$ cat config.mk
export PLATFORM = ihp-sg13g2
export DESIGN_NAME = hazard_ctrl
export DESIGN_NICKNAME = d
export VERILOG_FILES = /design/src/rtl/hazard_ctrl.sv
export SDC_FILE = /design/constraint.sdc
export NUM_CORES = 1
export LEC_CHECK = 0
export BUFFER_PORTS_ARGS = -buffer_cell sg13g2_buf_4
export CAP_MARGIN = 5
export CORE_MARGIN = 20
export CORE_UTILIZATION = 53
export DETAILED_ROUTE_END_ITERATION = 8
export GPL_ROUTABILITY_DRIVEN = 1
export GPL_TIMING_DRIVEN = 0
export PLACE_DENSITY = 0.82
export SYNTH_ARGS = -nofsm -noshare
export SYNTH_HDL_FRONTEND = slang
export SYNTH_SLANG_ARGS = --single-unit
$ cat constraint.sdc
create_clock -name i_clk -period 1.95 [get_ports i_clk]
set_input_delay 0.0975 -clock i_clk [delete_from_list [all_inputs] [get_ports i_clk]]
set_output_delay 0.0975 -clock i_clk [all_outputs]
set_load 0.05 [all_outputs]
$ cat src/rtl/hazard_ctrl.sv
`default_nettype none
// ============================================================================
// Module   : hazard_ctrl
// Purpose  : RV32I 5-stage stall/flush/forwarding control with MEM-wait FSM
// Revision : 1.0
// ============================================================================
module hazard_ctrl #(
    parameter int MEM_TIMEOUT = 64
) (
    input  logic        i_clk,
    input  logic        i_rst_n,
    input  logic [4:0]  rs1D,
    input  logic [4:0]  rs2D,
    input  logic [4:0]  rs1E,
    input  logic [4:0]  rs2E,
    input  logic [4:0]  rdE,
    input  logic        rd_wrenE,
    input  logic [1:0]  wb_selE,
    input  logic [4:0]  rdM,
    input  logic        rd_wrenM,
    input  logic [4:0]  rdW,
    input  logic        rd_wrenW,
    input  logic        pc_selE,
    input  logic        mem_reqM,
    input  logic        mem_ackM,
    output logic        stallF,
    output logic        stallD,
    output logic        stallE,
    output logic        stallM,
    output logic        flushD,
    output logic        flushE,
    output logic        flushW,
    output logic [1:0]  fwd_aE,
    output logic [1:0]  fwd_bE,
    output logic        mem_err,
    output logic [31:0] stall_cnt,
    output logic [31:0] flush_cnt
);

    typedef enum logic [0:0] {
        RUN  = 1'b0,
        WAIT = 1'b1
    } state_t;

    localparam logic [7:0] TMO_LAST = 8'(MEM_TIMEOUT - 1);

    state_t     state;
    state_t     state_nxt;
    logic [7:0] wcnt;
    logic [7:0] wcnt_nxt;
    logic       tmo;
    logic       mem_stall;
    logic       load_use;

    function automatic logic [1:0] fwd_sel(input logic [4:0] rs,
                                           input logic       wen_m,
                                           input logic [4:0] rd_m,
                                           input logic       wen_w,
                                           input logic [4:0] rd_w);
        if (wen_m && (rd_m != 5'd0) && (rd_m == rs))
            return 2'b10;
        else if (wen_w && (rd_w != 5'd0) && (rd_w == rs))
            return 2'b01;
        else
            return 2'b00;
    endfunction

    assign fwd_aE = fwd_sel(rs1E, rd_wrenM, rdM, rd_wrenW, rdW);
    assign fwd_bE = fwd_sel(rs2E, rd_wrenM, rdM, rd_wrenW, rdW);

    // Timeout release overrides the outstanding request so the pipeline moves on.
    assign tmo       = (state == WAIT) && (wcnt == TMO_LAST);
    assign mem_stall = mem_reqM & ~mem_ackM & ~tmo;
    assign load_use  = rd_wrenE & (wb_selE == 2'b01) & (rdE != 5'd0) &
                       ((rdE == rs1D) | (rdE == rs2D));
    assign mem_err   = tmo;

    always_comb begin
        stallF = 1'b0;
        stallD = 1'b0;
        stallE = 1'b0;
        stallM = 1'b0;
        flushD = 1'b0;
        flushE = 1'b0;
        flushW = 1'b0;
        if (mem_stall) begin
            stallF = 1'b1;
            stallD = 1'b1;
            stallE = 1'b1;
            stallM = 1'b1;
            flushW = 1'b1;
        end else if (pc_selE) begin
            flushD = 1'b1;
            flushE = 1'b1;
        end else if (load_use) begin
            stallF = 1'b1;
            stallD = 1'b1;
            flushE = 1'b1;
        end
    end

    always_comb begin
        state_nxt = state;
        wcnt_nxt  = wcnt;
        case (state)
            RUN: begin
                if (mem_stall) begin
                    state_nxt = WAIT;
                    wcnt_nxt  = 8'd1;
                end
            end
            WAIT: begin
                if (mem_ackM || tmo) begin
                    state_nxt = RUN;
                    wcnt_nxt  = 8'd0;
                end else begin
                    wcnt_nxt  = wcnt + 8'd1;
                end
            end
            default: begin
                state_nxt = RUN;
                wcnt_nxt  = 8'd0;
            end
        endcase
    end

    always_ff @(posedge i_clk or negedge i_rst_n) begin
        if (!i_rst_n) begin
            state     <= RUN;
            wcnt      <= 8'd0;
            stall_cnt <= 32'd0;
            flush_cnt <= 32'd0;
        end else begin
            state <= state_nxt;
            wcnt  <= wcnt_nxt;
            if (stallF)
                stall_cnt <= stall_cnt + 32'd1;
            if (flushE)
                flush_cnt <= flush_cnt + 32'd1;
        end
    end

endmodule
`default_nettype wire
==> results.cfg <==
[outcome]
outcome = finished, violations left
violations = max-fanout violations

[cts]
cts.sinks = 73
cts_root_buf = buf_4
clockBufferDepth = 2
clk_latency_ps = 330
cts_buffers = 17
cts_tree = done
clkTransAtPathRegs_ps = 30
ctsHtreeMaxLevel = 4

[detailed_routing]
num_vias = 3234
routed-wl-metal4_um = 316
wl_per_cell_um = 27.9
drc = 0
vias_per_cell = 5.99
highest_layer = Metal5
drt_first_iter_violations = 178
wl_metal3_um = 7100
wirelength_um = 15100
wl_metal2_um = 7640
detail-route-antenna-nets = 0
dr.pass1.iters = 4

[global_routing]
grt_max_degree = 17
grt_overflow = 0
grt_pass1_wl_um = 23600
first_global_vias = 3429
antenna_found_initial = 0
track_usage_pct = 8.83

[floorplanning]
die_h_um = 154
placementRows = 29
io_pins = 121
nWellTaps = 0
initial_core_util_pct = 55.6
die_w_um = 154
core-area_um2 = 12500
dieArea_um2 = 23800

[yosys]
netlist_area_um2 = 6930
synth-seq-cells = 73
synth_fp_nets = 410
synth_top_area_share_pct = 51.6
synth_top_cell_by_area = dfrbpq_1
ys_warn_count = 1
yosys-top-cells-area = dfrbpq_1 (52%), xnor2_1 (15%), xor2_1 (6.3%), nand4_1 (4.9%), nand3_1 (4.3%)
ys_types = 27
synthCells = 365
syn_avg_cell_area_um2 = 19.0
synth-seq-area-share_pct = 51.6

[sta]
post-route-min-period_ps = 1820
period_share_pct = 93.4
fin_skew_ps = 3.95
setup_viol = 0
slew_viol_final = 0
drv_fanout = 1
fmax_ghz = 0.549
rsz0062_at_grt = no
relSlewSlack_pct = 85.1
finalHoldViolations = 0
tightestPinTransition_ps = 374

[cells_and_area]
fillers = 515
seq_area_um2 = 3580
final_nets = 580
fin_area_um2 = 9370
multi_input_area_um2 = 3110
drive_gt1_share_pct = 28.1
n_antenna_cell = 0
area_growth_pct = 35.1

[placed_design]
portBuffers = 120
hpwlAfterDp_um = 12200
placed_cell_area_um2 = 8850
gp_congestion = 0.609

[job]
drv_cap = 0

[pwr]
power_w = 0.00398
peakVddDrop_v = 0.0109
cellLeakagePower_nw = 276
powerDensity_nw_per_um2 = 424

[worst_setup_path]
crit_type = register to primary output
worstPathRequired_ps = 1850
arrival_ps = 1720
r2r_slack_ps = 140
critPathLaunchType = register
critPathMaxFanout = 8
endpoint_kind = primary output

[hold_path]
hp-class = primary input to register
==> logic make-up (layout without fill, tap and decap cells) <==
logic type | Yosys count | count (layout) | share of synthesized area [%]
and+or+nand+nor | 154 | 154 | 22.2
xor gates and xnor gates | 100 | 100 | 20.9
DFF | 73 | 73 | 51.6
buffers and inverters | 26 | 201 | 3.56
AOI/OAI and AO/OA | 11 | 11 | 1.52
muxes | 1 | 1 | 0.262
==> critical path: stages, from the launching register on <==
cell and delay [ps]:
dfrbpq_2 220, nand4_1 170, nor4_2 170, nand2b_2 130, buf_2 120, o21ai_1 90, buf_2 100, buf_2 100
buf_4 110, buf_1 80, buf_4 100
==> layout make-up <==
type | instances | share of cell area, %
plain buffers | 17 | 2.15
clock buffers | 17 | 4.18
clock inverters | 7 | 0.407
inverters | 9 | 0.523
multi-input cells | 266 | 33.2
flip-flops and latches | 73 | 38.2
repair buffers | 151 | 21.3
==> layout by cell type (no fill, tap or decap), drive strengths merged <==
cell type,netlist,final
inv,9,16
or4,5,5
o21ai,9,9
nand2,14,14
and3,6,6
nor2b,1,1
nand3,33,33
xnor2,70,70
nor3,5,5
xor2,30,30
buf,17,183
nand4,31,31
mux2,1,1
a22oi,1,1
dfrbpq,73,73
nand2b,3,3
and2,23,23
nand3b,3,3
and4,7,7
a21o,1,1
nor2,16,16
dlygate4sd3,0,2
nor4,7,7
==> where the power goes <==
| part | switching [W] | total (W) | internal [W] |
|---|---|---|---|
| Combinational | 0.000385 | 0.000656 | 0.000271 |
| Clock | 0.000393 | 0.00102 | 0.000628 |
| Sequential | 0.0000956 | 0.00230 | 0.00220 |
==> per-layer routing <==
metal   GRT usage [%]  up-vias
Metal2           21.5     1499
Metal5              0        -
Metal3           14.4       71
Metal4          0.193        2
Metal1              -     1662
==> flip-flops by register name, indices dropped and copies added, names as in the netlist <==
name and count:
stall_cnt 32, wcnt 8, flush_cnt 32, state 1
==> worst paths after layout <==
| kind | from | endpoint | depth (start not counted) |
|---|---|---|---|
| setup / recovery | wcnt[0] | stallF | 10 |
| hold / removal | mem_ackM | wcnt[3] | 4 |
| setup reg to reg | wcnt[0] | flush_cnt[24] | 10 |
| hold reg to reg | stall_cnt[31] | stall_cnt[31] | 1 |
| max in group asynchronous | i_rst_n | flush_cnt[26] | 4 |
| min in group asynchronous | i_rst_n | flush_cnt[7] | 2 |
==> cells in the mapped netlist <==
cell,n
nor3_1,5
nor2_1,16
nor4_2,2
a21o_1,1
nand4_1,31
buf_8,2
dfrbpq_1,73
and3_1,6
o21ai_1,9
xnor2_1,70
inv_1,9
mux2_1,1
nand2b_2,1
a22oi_1,1
nand3_1,33
nand2b_1,2
nand2_1,14
xor2_1,30
nor2b_1,1
nor4_1,5
buf_2,2
or4_1,5
and4_1,7
buf_16,1
nand3b_1,3
buf_1,12
and2_1,23
==> repair_timing <==
action                                 CTS  global route
cloned                                   0             0
setup buffers                            2             3
hold buffers                             2             0
pin swaps                                1             2
resized for setup                        3             5
endpoints found under the hold margin    1             0
setup endpoints to repair               22             2
==> through the flow <==
| step | cells | hold slack (ps) | TNS (ps) | setup WS (ps) | util [%] |
|---|---|---|---|---|---|
| after detailed placement | 509 | 284 | -844 | -133 | 71.0 |
| final | 540 | 67.5 | 0 | 128 | 75.1 |
| after global routing | 540 | 71.1 | 0 | 18.6 | 75.1 |
| after floorplan | 365 | 195 | 0 | 67.8 | - |
| after global placement | 485 | 272 | 0 | 237 | 69.6 |
| after CTS | 537 | 66.2 | 0 | 30.6 | 74.9 |
Power figures use the tool's default switching activity.
